<file path="config.mk">
export PLATFORM = ihp-sg13g2
export DESIGN_NAME = arbiter2_merge
export DESIGN_NICKNAME = d
export VERILOG_FILES = /design/src/rtl/noc_pkg.sv /design/src/rtl/arbiter2_merge_rr_arb2.sv /design/src/rtl/arbiter2_merge.sv
export SDC_FILE = /design/constraint.sdc
export NUM_CORES = 1
export LEC_CHECK = 0
export BUFFER_PORTS_ARGS = -buffer_cell sg13g2_buf_1
export CAP_MARGIN = 20
export CORE_AREA = 18 18 81 84
export CTS_CLUSTER_DIAMETER = 50
export DETAILED_ROUTE_END_ITERATION = 8
export DIE_AREA = 0 0 99 102
export GPL_ROUTABILITY_DRIVEN = 0
export PLACE_DENSITY = 0.65
export SYNTH_ARGS = -nofsm -noshare
export SYNTH_HDL_FRONTEND = slang
export SYNTH_HIERARCHICAL = 1
export SYNTH_SLANG_ARGS = --single-unit
</file>
<file path="constraint.sdc">
create_clock -name CLK -period 1.2 [get_ports CLK]
set_input_delay 0.12 -clock CLK [delete_from_list [all_inputs] [get_ports CLK]]
set_output_delay 0.12 -clock CLK [all_outputs]
set_load 0.01 [all_outputs]
</file>
<file path="src/rtl/noc_pkg.sv">
// noc_pkg: shared tree-NoC packet width, address field bounds and node FSM states
package noc_pkg;
  localparam int W = 9;
  localparam int ADDR_HI = 8;
  localparam int ADDR_LO = 5;
  typedef enum logic [1:0] {IDLE, SEL, DATA} state_t;
endpackage

</file>
<file path="src/rtl/arbiter2_merge_rr_arb2.sv">
// rr_arb2: combinational two-way round-robin grant
// Ports: req[1:0] requests, last = previous winner, grant[1:0] one-hot or zero.
module rr_arb2 (
  input  logic [1:0] req,
  input  logic       last,
  output logic [1:0] grant
);
  // On a tie the port that did not win last time takes the grant.
  assign grant[0] = req[0] & (~req[1] | last);
  assign grant[1] = req[1] & (~req[0] | ~last);
endmodule

</file>
<file path="src/rtl/arbiter2_merge.sv">
// arbiter2_merge: round-robin merge of two child channels, announces winner on S then forwards packet on Out
// Ports: CLK/_RESET (async active-low); in0_*/in1_* child valid/ready channels;
//        s_* winning-port token channel; out_* forwarded-packet channel.
module arbiter2_merge
  import noc_pkg::*;
(
  input  logic         CLK,
  input  logic         _RESET,
  input  logic [W-1:0] in0_data,
  input  logic         in0_valid,
  output logic         in0_ready,
  input  logic [W-1:0] in1_data,
  input  logic         in1_valid,
  output logic         in1_ready,
  output logic         s_data,
  output logic         s_valid,
  input  logic         s_ready,
  output logic [W-1:0] out_data,
  output logic         out_valid,
  input  logic         out_ready
);
  state_t state, state_nx;
  logic armed, last, win, acc;
  logic [W-1:0] pkt;
  logic [1:0] grant;
  rr_arb2 u_arb (.req({in1_valid, in0_valid}), .last, .grant);
  assign s_data = win;
  assign out_data = pkt;
  // armed keeps both readies low while in reset and until the first clock edge after release.
  always_comb begin
    state_nx = state;
    in0_ready = 1'b0;
    in1_ready = 1'b0;
    s_valid = 1'b0;
    out_valid = 1'b0;
    acc = 1'b0;
    case (state)
      IDLE: begin
        in0_ready = armed & grant[0];
        in1_ready = armed & grant[1];
        acc = in0_ready | in1_ready;
        state_nx = acc ? SEL : IDLE;
      end
      SEL: begin
        s_valid = 1'b1;
        state_nx = s_ready ? DATA : SEL;
      end
      DATA: begin
        out_valid = 1'b1;
        state_nx = out_ready ? IDLE : DATA;
      end
      default: state_nx = IDLE;
    endcase
  end
  always_ff @(posedge CLK or negedge _RESET) begin
    if (!_RESET) begin
      state <= IDLE;
      armed <= 1'b0;
      last <= 1'b1;
      win <= 1'b0;
      pkt <= '0;
    end else begin
      state <= state_nx;
      armed <= 1'b1;
      if (acc) begin
        win <= grant[1];
        last <= grant[1];
        pkt <= grant[1] ? in1_data : in0_data;
      end
    end
  end
endmodule

</file>
; ---- Word-level counts from Yosys, hierarchy flattened
; Cells that the tools add are included.
[classes]
add_sub_neg = 0
n_mul = 0
n_div = 0
magnitude_cmp = 0
eq_ne = 2
n_shift = 0
mux = 10
bitwise = 10
reduce_logical = 1
[ops]
columns = operator, n
row1 = 2-to-1 mux 9 bit, 1
row2 = 2-to-1 mux 1 bit, 6
row3 = one-hot mux 2 bit (3 select lines), 1
row4 = AND 1 bit, 4
row5 = 2-to-1 mux 2 bit, 2
row6 = inverter 1 bit, 3
row7 = OR 1 bit, 3
row8 = "== test 2 x 1 -> 1 bit, second input constant", 1
row9 = "== test 2 bit, second input constant", 1
row10 = zero test 2 bit, 1
[totals]
register_bits = 14
latch_bits = 0
mem_bits_rw = 0
mem_bits_ro = 0
inputBits = 24
word_cells = 28
n_memories = 0

; ---- Logic depth before layout (Yosys ltp)
; Gate-level depths: netlist (run 1).
[logic_depth]
ltp_word = 7
mapped_depth = 7
mapped_depth_nobuf = 6

; ---- Hierarchy
; Netlist (run 1), hierarchy kept.
[by_module_without_submodules]
columns = mod, instances, cells_each, area_each_um2
row1 = arbiter2_merge, 1, 51, 1183.0
row2 = rr_arb2, 1, 4, 32.7

; ---- Worst setup path before layout (run 1)
; OpenSTA, ideal clock, no wires.
[synth_path]
path_kind = flip-flop to flip-flop
startpoint = register last
endpoint = register pkt[0], in the netlist out_data[0]
setup_ns = 0.122
arrival_ns = 0.763
required_time_ns = 1.078
setup_slack_ns = 0.315
path_stages_with_launch = 8
cell_sequence = dfrbpq_1 > inv_1 > nand2b_1 > and2_1 > or2_1 > nand3_1 > buf_4 > mux2_1
[synth_rtl]
columns = item, line_no
row1 = start: declaration, arbiter2_merge.sv:23  ; logic armed, last, win, acc;
row2 = start signal: assignment, arbiter2_merge.sv:67  ; last <= grant[1];
row3 = OR 1 bit, arbiter2_merge_rr_arb2.sv:9  ; assign grant[0] = req[0] & (~req[1] | last);
row4 = AND 1 bit, arbiter2_merge_rr_arb2.sv:9
row5 = net grant[0], arbiter2_merge.sv:25  ; logic [1:0] grant;
row6 = AND 1 bit, arbiter2_merge.sv:39  ; in0_ready = armed & grant[0];
row7 = OR 1 bit, arbiter2_merge.sv:41  ; acc = in0_ready | in1_ready;
row8 = 2-to-1 mux 1 bit, arbiter2_merge.sv:37  ; case (state)
row9 = end signal: assignment, arbiter2_merge.sv:68  ; pkt <= grant[1] ? in1_data : in0_data;
row10 = end: declaration, arbiter2_merge.sv:24  ; logic [W-1:0] pkt;
; The timed path passes the listed nets, and every way through them passes these cells.
; A chain may end at the register's enable or synchronous reset.

; ---- Final worst setup path (run 1)
[layout_path]
startpoint = register last
endpoint = output port in1_ready
[layout_via]
elab_chain_len = 5
[layout_lines]
columns = item, line_no
row1 = inverter 1 bit, arbiter2_merge_rr_arb2.sv:10  ; assign grant[1] = req[1] & (~req[0] | ~last);
row2 = OR 1 bit, arbiter2_merge_rr_arb2.sv:10
row3 = AND 1 bit, arbiter2_merge_rr_arb2.sv:10
row4 = net grant[1], arbiter2_merge.sv:25
row5 = AND 1 bit, arbiter2_merge.sv:40  ; in1_ready = armed & grant[1];
row6 = 2-to-1 mux 1 bit, arbiter2_merge.sv:37
row7 = end: declaration, arbiter2_merge.sv:14  ; output logic in1_ready,
; The timed path passes the listed nets, and every way through them passes these cells.

==> results of run 1 <==
## cell usage after synthesis
cell | instances | area, sq um
nor2_2 | 1 | 10.9
nand2b_1 | 3 | 27.2
buf_4 | 1 | 14.5
mux2_1 | 18 | 327
and3_1 | 1 | 12.7
nand3_1 | 2 | 18.1
a21o_1 | 1 | 12.7
a21oi_1 | 2 | 18.1
o21ai_1 | 2 | 18.1
and2_1 | 1 | 9.07
buf_2 | 1 | 9.07
tiehi | 1 | 7.26
dfrbpq_1 | 14 | 686
nor2b_1 | 1 | 9.07
inv_1 | 5 | 27.2
or2_1 | 1 | 9.07
## report_power, final
part / internal [mW] / total [mW] / switching, mW
Clock: 0.0503 / 0.135 / 0.0848
Sequential: 0.920 / 0.986 / 0.0653
Combinational: 0.276 / 0.501 / 0.225
Total: 1.25 / 1.62 / 0.375
## layout by cell type (no fill, tap or decap)
| cell | instances |
|---|---|
| mux2_1 | 18 |
| nor2b_1 | 1 |
| buf_2 | 5 |
| or2_1 | 1 |
| a21oi_1 | 2 |
| o21ai_1 | 2 |
| tiehi | 1 |
| and2_1 | 1 |
| inv_1 | 5 |
| dfrbpq_1 | 14 |
| nor2_2 | 1 |
| and3_1 | 1 |
| buf_1 | 40 |
| nand3_1 | 2 |
| nand2b_1 | 3 |
| a21o_1 | 1 |
## flip-flops by register name, indices dropped and copies added (netlist names)
register / count
armed: 1
last: 1
out_data: 9
s_data: 1
state: 2
## cell type report
class,count,area (sq um),area share
flip-flops and latches,14,686,0.449
multi-input cells,33,472,0.309
repair buffers,42,308,0.202
clock buffers,3,27.2,0.0178
inverters,5,27.2,0.0178
tie cells,1,7.26,0.00475
## per-layer routing
layer / vias to the layer above / wire, um / track usage
Metal4: 0 / 0 / 0
Metal1: 282 / - / -
Metal5: - / 0 / 0
Metal3: 0 / 1210 / 0.0624
Metal2: 196 / 1130 / 0.0780
## final timing paths
path	cells after the start	startpoint	endpoint	slack [ns]
max	5	last	in1_ready	0.14
min	2	s_ready	state[0]	0.11
max reg2reg	7	last	out_data[6]	0.21
min reg2reg	1	s_data	s_data	0.33
max in group asynchronous	2	_RESET	out_data[4]	0.64
min in group asynchronous	1	_RESET	out_data[0]	0.27
## critical path, cell delays in order (launching register included)
cell and delay [ns]:
dfrbpq_1 0.19, inv_1 0.05, a21oi_1 0.10, buf_2 0.17, and3_1 0.16, buf_1 0.10
## timing repair
item,CTS,global route
setup buffers,0,0
setup endpoints to repair,0,1
hold buffers,0,0
gates resized for setup,0,1
## kinds of logic (layout without fill, tap and decap cells)
family / after synthesis / after routing / synth area share
multiplexers: 18 / 18 / 0.269
flip-flops: 14 / 14 / 0.564
AND/OR/NAND/NOR: 10 / 10 / 0.0791
buffers and inverters: 7 / 50 / 0.0418
AO/OA/AOI/OAI: 5 / 5 / 0.0403
other: 1 / 1 / 0.00597
==> flow_metrics.py, run 1 <==
metrics = {
    "sta": {
        "maxSlewHeadroom": 0.909,
        "fin_crit_ns": 1.06,
        "drv_fanout": 0,
        "slew_violations": 0,
        "worstMarginPinSlew_ns": 0.228,
        "setup_tns_ns": 0,
        "final.period_utilization": 0.885,
        "fmaxAchievable_ghz": 0.941,
        "rsz0062_at_grt": "no",
        "whs_ns": 0.105,
        "fin_worst_skew_ns": 0.000525,
        "setup_viol": 0,
        "hold_viol_final": 0,
        "finalWorstSetupSlack_ns": 0.137,
    },
    "placed_design": {
        "place_area_sq_mm": 0.00150,
        "place_inst": 95,
        "dp_hpwl_um": 2100,
        "pre_cts_slack_ns": 0.202,
        "portBuffers": 37,
    },
    "power": {
        "cellPowerDensity_mw_per_mm2": 1060,
        "fin_total_pwr_mw": 1.62,
        "vdd_drop_max_uv": 5570,
        "p_leak_nw": 162,
    },
    "clock_network": {
        "clock_tree.root_cell": "buf_2",
        "cts-htree-levels": 1,
        "clk_pin_slew_ns": 0.07,
        "cts_num_sinks": 14,
        "clk_path_buf_depth": 2,
        "clk_latency_ns": 0.17,
        "cts_tree": "built",
        "cts_made_buffers": 3,
    },
    "global_routing": {
        "grt_overflow": 0,
        "grt_pass1_wl_um": 3660,
        "grt_max_degree": 9,
        "antenna_found_initial": 0,
        "grt.total_usage": 0.0348,
        "grt_pass1_vias": 555,
    },
    "detailed_routing": {
        "wire_per_inst_um": 23.8,
        "drt_first_iter_violations": 6,
        "wirelength_um": 2340,
        "vias": 478,
        "dr.pass1.iters": 2,
        "postRouteAntennaNets": 0,
        "vias_per_cell": 4.88,
        "drc": 0,
    },
    "cells_and_area": {
        "nets": 124,
        "synthToLayoutAreaGrowth_pct": 25.7,
        "postLayoutCellArea_sq_mm": 0.00153,
        "fin_cells": 98,
        "utilization": 0.381,
        "drive_gt1_frac": 0.0612,
        "fillCellCount": 257,
        "antenna_cells": 0,
    },
    "critical_path": {
        "cp_max_fo": 8,
        "setup.worst_path.class": "register to output pin",
        "cp-end-kind": "output pin",
        "crit_arrival_ns": 0.94,
        "critPathRequiredTime_ns": 1.08,
        "cp-start-kind": "register",
    },
    "worst_hold_path": {
        "worstHoldPathType": "input port to register",
    },
    "die": {
        "start_util": 0.303,
        "die_area_sq_mm": 0.0101,
        "std_cell_rows": 17,
        "die_y_um": 102,
        "io_pins": 38,
        "coreArea_sq_mm": 0.00401,
        "tap_cells": 0,
        "die_w_um": 99,
    },
    "synthesis": {
        "syn_avg_cell_area_sq_um": 22.1,
        "ys_seq_area_frac": 0.564,
        "netlist_area_sq_mm": 0.00122,
        "ys_types": 16,
        "synth_warnings": 4,
        "syn_inst": 55,
        "syn_nets": 79,
        "ys_seq_elements": 14,
    },
    "status": {
        "status": "complete, no violations",
    },
    "flow_run": {
        "max_cap_viol_count": 0,
    },
}
No activity file was read; power rests on OpenSTA's default activity.
==> run 2: changes to the inputs <==
Settings changed: ABC_AREA set to 1, CORE_AREA 18 18 81 84 to not set, CORE_UTILIZATION set to 35, CTS_CLUSTER_SIZE set to 8, DIE_AREA 0 0 99 102 to not set, PLACE_DENSITY 0.65 to 0.69.
==> flow_metrics.py, run 2 <==
metrics = {
    "status": {
        "status": "complete, no violations",
    },
    "placed_design": {
        "place_area_sq_mm": 0.00164,
        "place_inst": 141,
        "portBuffers": 37,
        "dp_hpwl_um": 2370,
        "pre_cts_slack_ns": 0.192,
    },
    "sta": {
        "rsz0062_at_grt": "no",
        "fin_worst_skew_ns": 0.000237,
        "drv_fanout": 0,
        "maxSlewHeadroom": 0.921,
        "fin_crit_ns": 1.04,
        "worstMarginPinSlew_ns": 0.199,
        "finalWorstSetupSlack_ns": 0.158,
        "whs_ns": 0.102,
        "fmaxAchievable_ghz": 0.959,
        "slew_violations": 0,
        "hold_viol_final": 0,
        "final.period_utilization": 0.869,
        "setup_viol": 0,
        "setup_tns_ns": 0,
    },
    "detailed_routing": {
        "postRouteAntennaNets": 0,
        "vias_per_cell": 4.79,
        "wirelength_um": 2750,
        "drt_first_iter_violations": 32,
        "dr.pass1.iters": 5,
        "vias": 690,
        "drc": 0,
        "wire_per_inst_um": 19.1,
    },
    "die": {
        "io_pins": 38,
        "tap_cells": 0,
        "std_cell_rows": 16,
        "coreArea_sq_mm": 0.00374,
        "die_area_sq_mm": 0.00950,
        "start_util": 0.365,
        "die_w_um": 97.5,
        "die_y_um": 97.5,
    },
    "clock_network": {
        "cts_tree": "built",
        "cts_setup_buffers": 0,
        "ctsResizeCount": 0,
        "cts_num_sinks": 14,
        "cts_made_buffers": 3,
        "clock_tree.root_cell": "buf_2",
        "cts-htree-levels": 1,
        "cts_hold_buf": 0,
        "clk_path_buf_depth": 2,
        "clk_latency_ns": 0.17,
        "clk_pin_slew_ns": 0.07,
    },
    "critical_path": {
        "crit_arrival_ns": 1.11,
        "regToRegStartpoint": "last",
        "setup.worst_path.class": "register to register",
        "critPathLaunch": "last",
        "cp-start-kind": "register",
        "cp-end-kind": "register",
        "cp_max_fo": 8,
        "critPathRequiredTime_ns": 1.26,
    },
    "cells_and_area": {
        "fin_cells": 144,
        "final_common_cell": "buf_1",
        "multi_input_area_sq_um": 523,
        "largest_reg_flops": 9,
        "nets": 170,
        "fillCellCount": 255,
        "seq_area_sq_um": 686,
        "utilization": 0.446,
        "postLayoutCellArea_sq_mm": 0.00167,
        "final_cell_mix": "41 x buf_1, 40 x nand2_1, 17 x inv_1, 14 x dfrbpq_1, 12 x o21ai_1",
        "antenna_cells": 0,
        "synthToLayoutAreaGrowth_pct": 22.3,
        "drive_gt1_frac": 0.0833,
    },
    "worst_hold_path": {
        "worstHoldStart": "s_ready",
        "worstHoldPathType": "input port to register",
    },
    "power": {
        "cellPowerDensity_mw_per_mm2": 941,
        "fin_total_pwr_mw": 1.57,
        "p_leak_nw": 133,
        "vdd_drop_max_uv": 4070,
    },
    "synthesis": {
        "netlist.area_leader.share": 0.502,
        "syn_nets": 124,
        "synth_warnings": 4,
        "ys_seq_elements": 14,
        "syn_avg_cell_area_sq_um": 13.7,
        "netlist_area_sq_mm": 0.00137,
        "synthTopCellsByCount": "40 x nand2_1, 17 x inv_1, 14 x dfrbpq_1, 12 x o21ai_1",
        "yosysMostFrequentCell": "nand2_1",
        "syn_inst": 100,
        "synthFlopType": "dfrbpq_1",
        "ys_types": 17,
        "synth_area_leaders": "dfrbpq_1 50%, nand2_1 21%, o21ai_1 8.0%, inv_1 6.8%, buf_8 1.7%",
        "yosys.area.top_type": "dfrbpq_1",
        "ys_seq_area_frac": 0.502,
    },
    "global_routing": {
        "grt_max_degree": 9,
        "antenna_found_initial": 0,
        "grt_pass1_wl_um": 4550,
        "grt_overflow": 0,
        "grt.total_usage": 0.0439,
        "grt_pass1_vias": 732,
    },
    "flow_run": {
        "max_cap_viol_count": 0,
    },
}
run 2: logic make-up (layout without fill, tap and decap cells):
| family | count (synthesis) | after routing | share of synthesized area |
|---|---|---|---|
| compound gates | 15 | 15 | 0.104 |
| other cells | 1 | 1 | 0.00531 |
| simple gates | 49 | 49 | 0.279 |
| flops | 14 | 14 | 0.502 |
| buf+inv | 21 | 65 | 0.110 |
run 2: worst paths after layout:
path / cells after the start / to / slack (ns)
worst max-delay path: 8 / out_data[1] / 0.16
worst min-delay path: 2 / state[0] / 0.10
worst max register to register: 8 / out_data[1] / 0.16
worst min register to register: 2 / out_data[2] / 0.30
max in group asynchronous: 2 / last / 0.73
min in group asynchronous: 1 / out_data[2] / 0.27
run 2: final cells by class:
type,instances,area share
multi-input combinational,64,0.313
tie,1,0.00434
timing repair buffer,44,0.194
sequential,14,0.410
inverter,18,0.0619
clock buffer,3,0.0163
run 2: worst max-delay path: stages, from the launching register on:
cell,delay [ns]
dfrbpq_1,0.19
inv_1,0.05
a21oi_1,0.16
buf_2,0.15
buf_2,0.13
nand2_1,0.07
o21ai_1,0.05
nand2_1,0.07
nand2_1,0.05
run 2: where the power goes:
group / switching (mW) / total (mW) / internal [mW]
combinational: 0.275 / 0.462 / 0.187
sequential: 0.0705 / 0.969 / 0.898
clock: 0.0905 / 0.141 / 0.0504
run 2: metal layers:
metal	track usage	vias to the layer above	wire (um)
Metal3	0.0515	10	896
Metal1	-	395	-
Metal2	0.136	285	1820
Metal5	0	-	0
Metal4	0	0	30
==> run 3: changes to the inputs <==
Clock period 1.2 ns to 1.3 ns, I/O delays scaled along.
==> flow_metrics.py, run 3 (synthesis results as in run 2) <==
metrics = {
    "status": {
        "status": "complete, no violations",
    },
    "sta": {
        "worstMarginPinSlew_ns": 0.231,
        "maxSlewHeadroom": 0.908,
        "fin_crit_ns": 1.09,
        "finalWorstSetupSlack_ns": 0.214,
        "setup_tns_ns": 0,
        "drv_fanout": 0,
        "hold_viol_final": 0,
        "setup_viol": 0,
        "slew_violations": 0,
        "final.period_utilization": 0.835,
        "fin_worst_skew_ns": 0.000552,
        "fmaxAchievable_ghz": 0.921,
        "rsz0062_at_grt": "no",
    },
    "detailed_routing": {
        "wire_per_inst_um": 18.5,
        "dr.pass1.iters": 4,
        "postRouteAntennaNets": 0,
        "drt_first_iter_violations": 42,
        "vias": 691,
        "drc": 0,
        "vias_per_cell": 4.87,
        "wirelength_um": 2630,
    },
    "clock_network": {
        "cts_num_sinks": 14,
        "clk_latency_ns": 0.17,
        "clock_tree.root_cell": "buf_2",
        "cts_hold_buf": 0,
        "clk_pin_slew_ns": 0.07,
        "cts_made_buffers": 3,
        "cts_setup_buffers": 0,
        "cts_tree": "built",
        "ctsResizeCount": 0,
        "cts-htree-levels": 1,
        "clk_path_buf_depth": 2,
    },
    "die": {
        "die_y_um": 97.5,
        "start_util": 0.365,
        "tap_cells": 0,
        "die_w_um": 97.5,
        "std_cell_rows": 16,
        "io_pins": 38,
        "die_area_sq_mm": 0.00950,
        "coreArea_sq_mm": 0.00374,
    },
    "critical_path": {
        "ff2ff_path_depth": 7,
        "cpLargestDelayFamily": "buffers and inverters",
        "cp_max_fo": 6,
        "setup.worst_path.class": "register to output pin",
        "cp_slowest_cell": "a21oi_1",
        "cpMostUsedCell": "inv_1",
        "cp_num_buf_inv": 3,
        "crit_arrival_ns": 0.96,
        "r2r-end": "out_data[5]",
        "cpPeakStageDelay_ns": 0.20,
        "regToRegStartpoint": "last",
        "critPathRequiredTime_ns": 1.17,
        "cp.depth": 5,
        "r2r_slack_ns": 0.29,
        "cp-start-kind": "register",
        "crit_chain": "inv_1, a21oi_1, inv_1, nor2_1, buf_1",
        "cp-end-kind": "output pin",
    },
    "cells_and_area": {
        "final_cell_mix": "41 x buf_1, 40 x nand2_1, 17 x inv_1, 14 x dfrbpq_1, 12 x o21ai_1",
        "synthToLayoutAreaGrowth_pct": 21.0,
        "fillCellCount": 251,
        "fin_cells": 142,
        "nets": 168,
        "final_common_cell": "buf_1",
        "largest_reg_flops": 9,
        "antenna_cells": 0,
        "multi_input_area_sq_um": 523,
        "drive_gt1_frac": 0.0704,
        "seq_area_sq_um": 686,
    },
    "placed_design": {
        "dp_hpwl_um": 2280,
        "portBuffers": 37,
        "place_inst": 139,
        "pre_cts_slack_ns": 0.272,
    },
    "global_routing": {
        "grt_pass1_wl_um": 4170,
        "grt_max_degree": 9,
        "grt_overflow": 0,
        "antenna_found_initial": 0,
        "grt-busiest-layer": "Metal2",
        "grt.total_usage": 0.0413,
        "globalRoutemetal3Util": 0.0519,
        "metal2_usage": 0.123,
        "grt_util_metal4": 0,
        "grt_pass1_vias": 686,
    },
    "power": {
        "pwr-share-clk": 0.086,
        "switching_share": 0.273,
        "p_comb_frac": 0.294,
        "cellPowerDensity_mw_per_mm2": 869,
        "internal-power_mw": 1.04,
        "power_frac_seq": 0.620,
        "fin_total_pwr_mw": 1.44,
        "p_sw_mw": 0.392,
        "p_leak_nw": 135,
        "vdd_drop_max_uv": 2520,
    },
    "flow_run": {
        "max_cap_viol_count": 0,
    },
    "worst_hold_path": {
        "whs_endpoint": "state[0]",
        "worstHoldStart": "s_ready",
        "hold_depth": 2,
        "worstHoldPathType": "input port to register",
    },
}
==> run 3: final cells by class <==
type,count,share of cell area
tie,1,0.00439
timing repair buffer,42,0.186
clock buffer,3,0.0165
inverter,18,0.0626
sequential,14,0.415
multi-input combinational,64,0.316
==> run 3: layer usage <==
metal,wire length [um],vias up
Metal1,-,391
Metal2,1660,287
Metal3,893,13
Metal4,71,0
Metal5,0,-
==> run 3: worst max-delay path by stage <==
stage	from	end	slack, ns
after floorplan	last	out_data[0]	0.49
after global placement	in1_valid	out_data[8]	0.33
after detailed placement	in1_valid	out_data[5]	0.27
after CTS	last	in1_ready	0.21
after global routing	last	in1_ready	0.11
final	last	in1_ready	0.21
==> run 3: power groups by stage <==
stage               clock (mW)  sequential [mW]  combinational (mW)
finish                   0.123            0.890               0.422
global route             0.144            0.907               0.488
floorplan                    0            0.926               0.241
detailed placement           0            0.905               0.432
CTS                      0.130            0.893               0.433
global placement             0            0.903               0.422
==> run 3: through the flow <==
step	util	hold WS (ns)	cell area [sq um]
4_1_cts	0.441	0.123	1650
3_3_place_gp	0.434	0.278	1630
6_report	0.441	0.125	1650
5_1_grt	0.441	0.115	1650
3_5_place_dp	0.434	0.278	1630
2_1_floorplan	-	0.212	1370
==> run 3: worst register-to-register path, stage by stage, from the launching register on <==
cell and delay, ns:
dfrbpq_1 0.19, inv_1 0.05, a21oi_1 0.20, inv_1 0.10
a21oi_2 0.08, buf_1 0.16, nand2_1 0.08, nand2_1 0.05
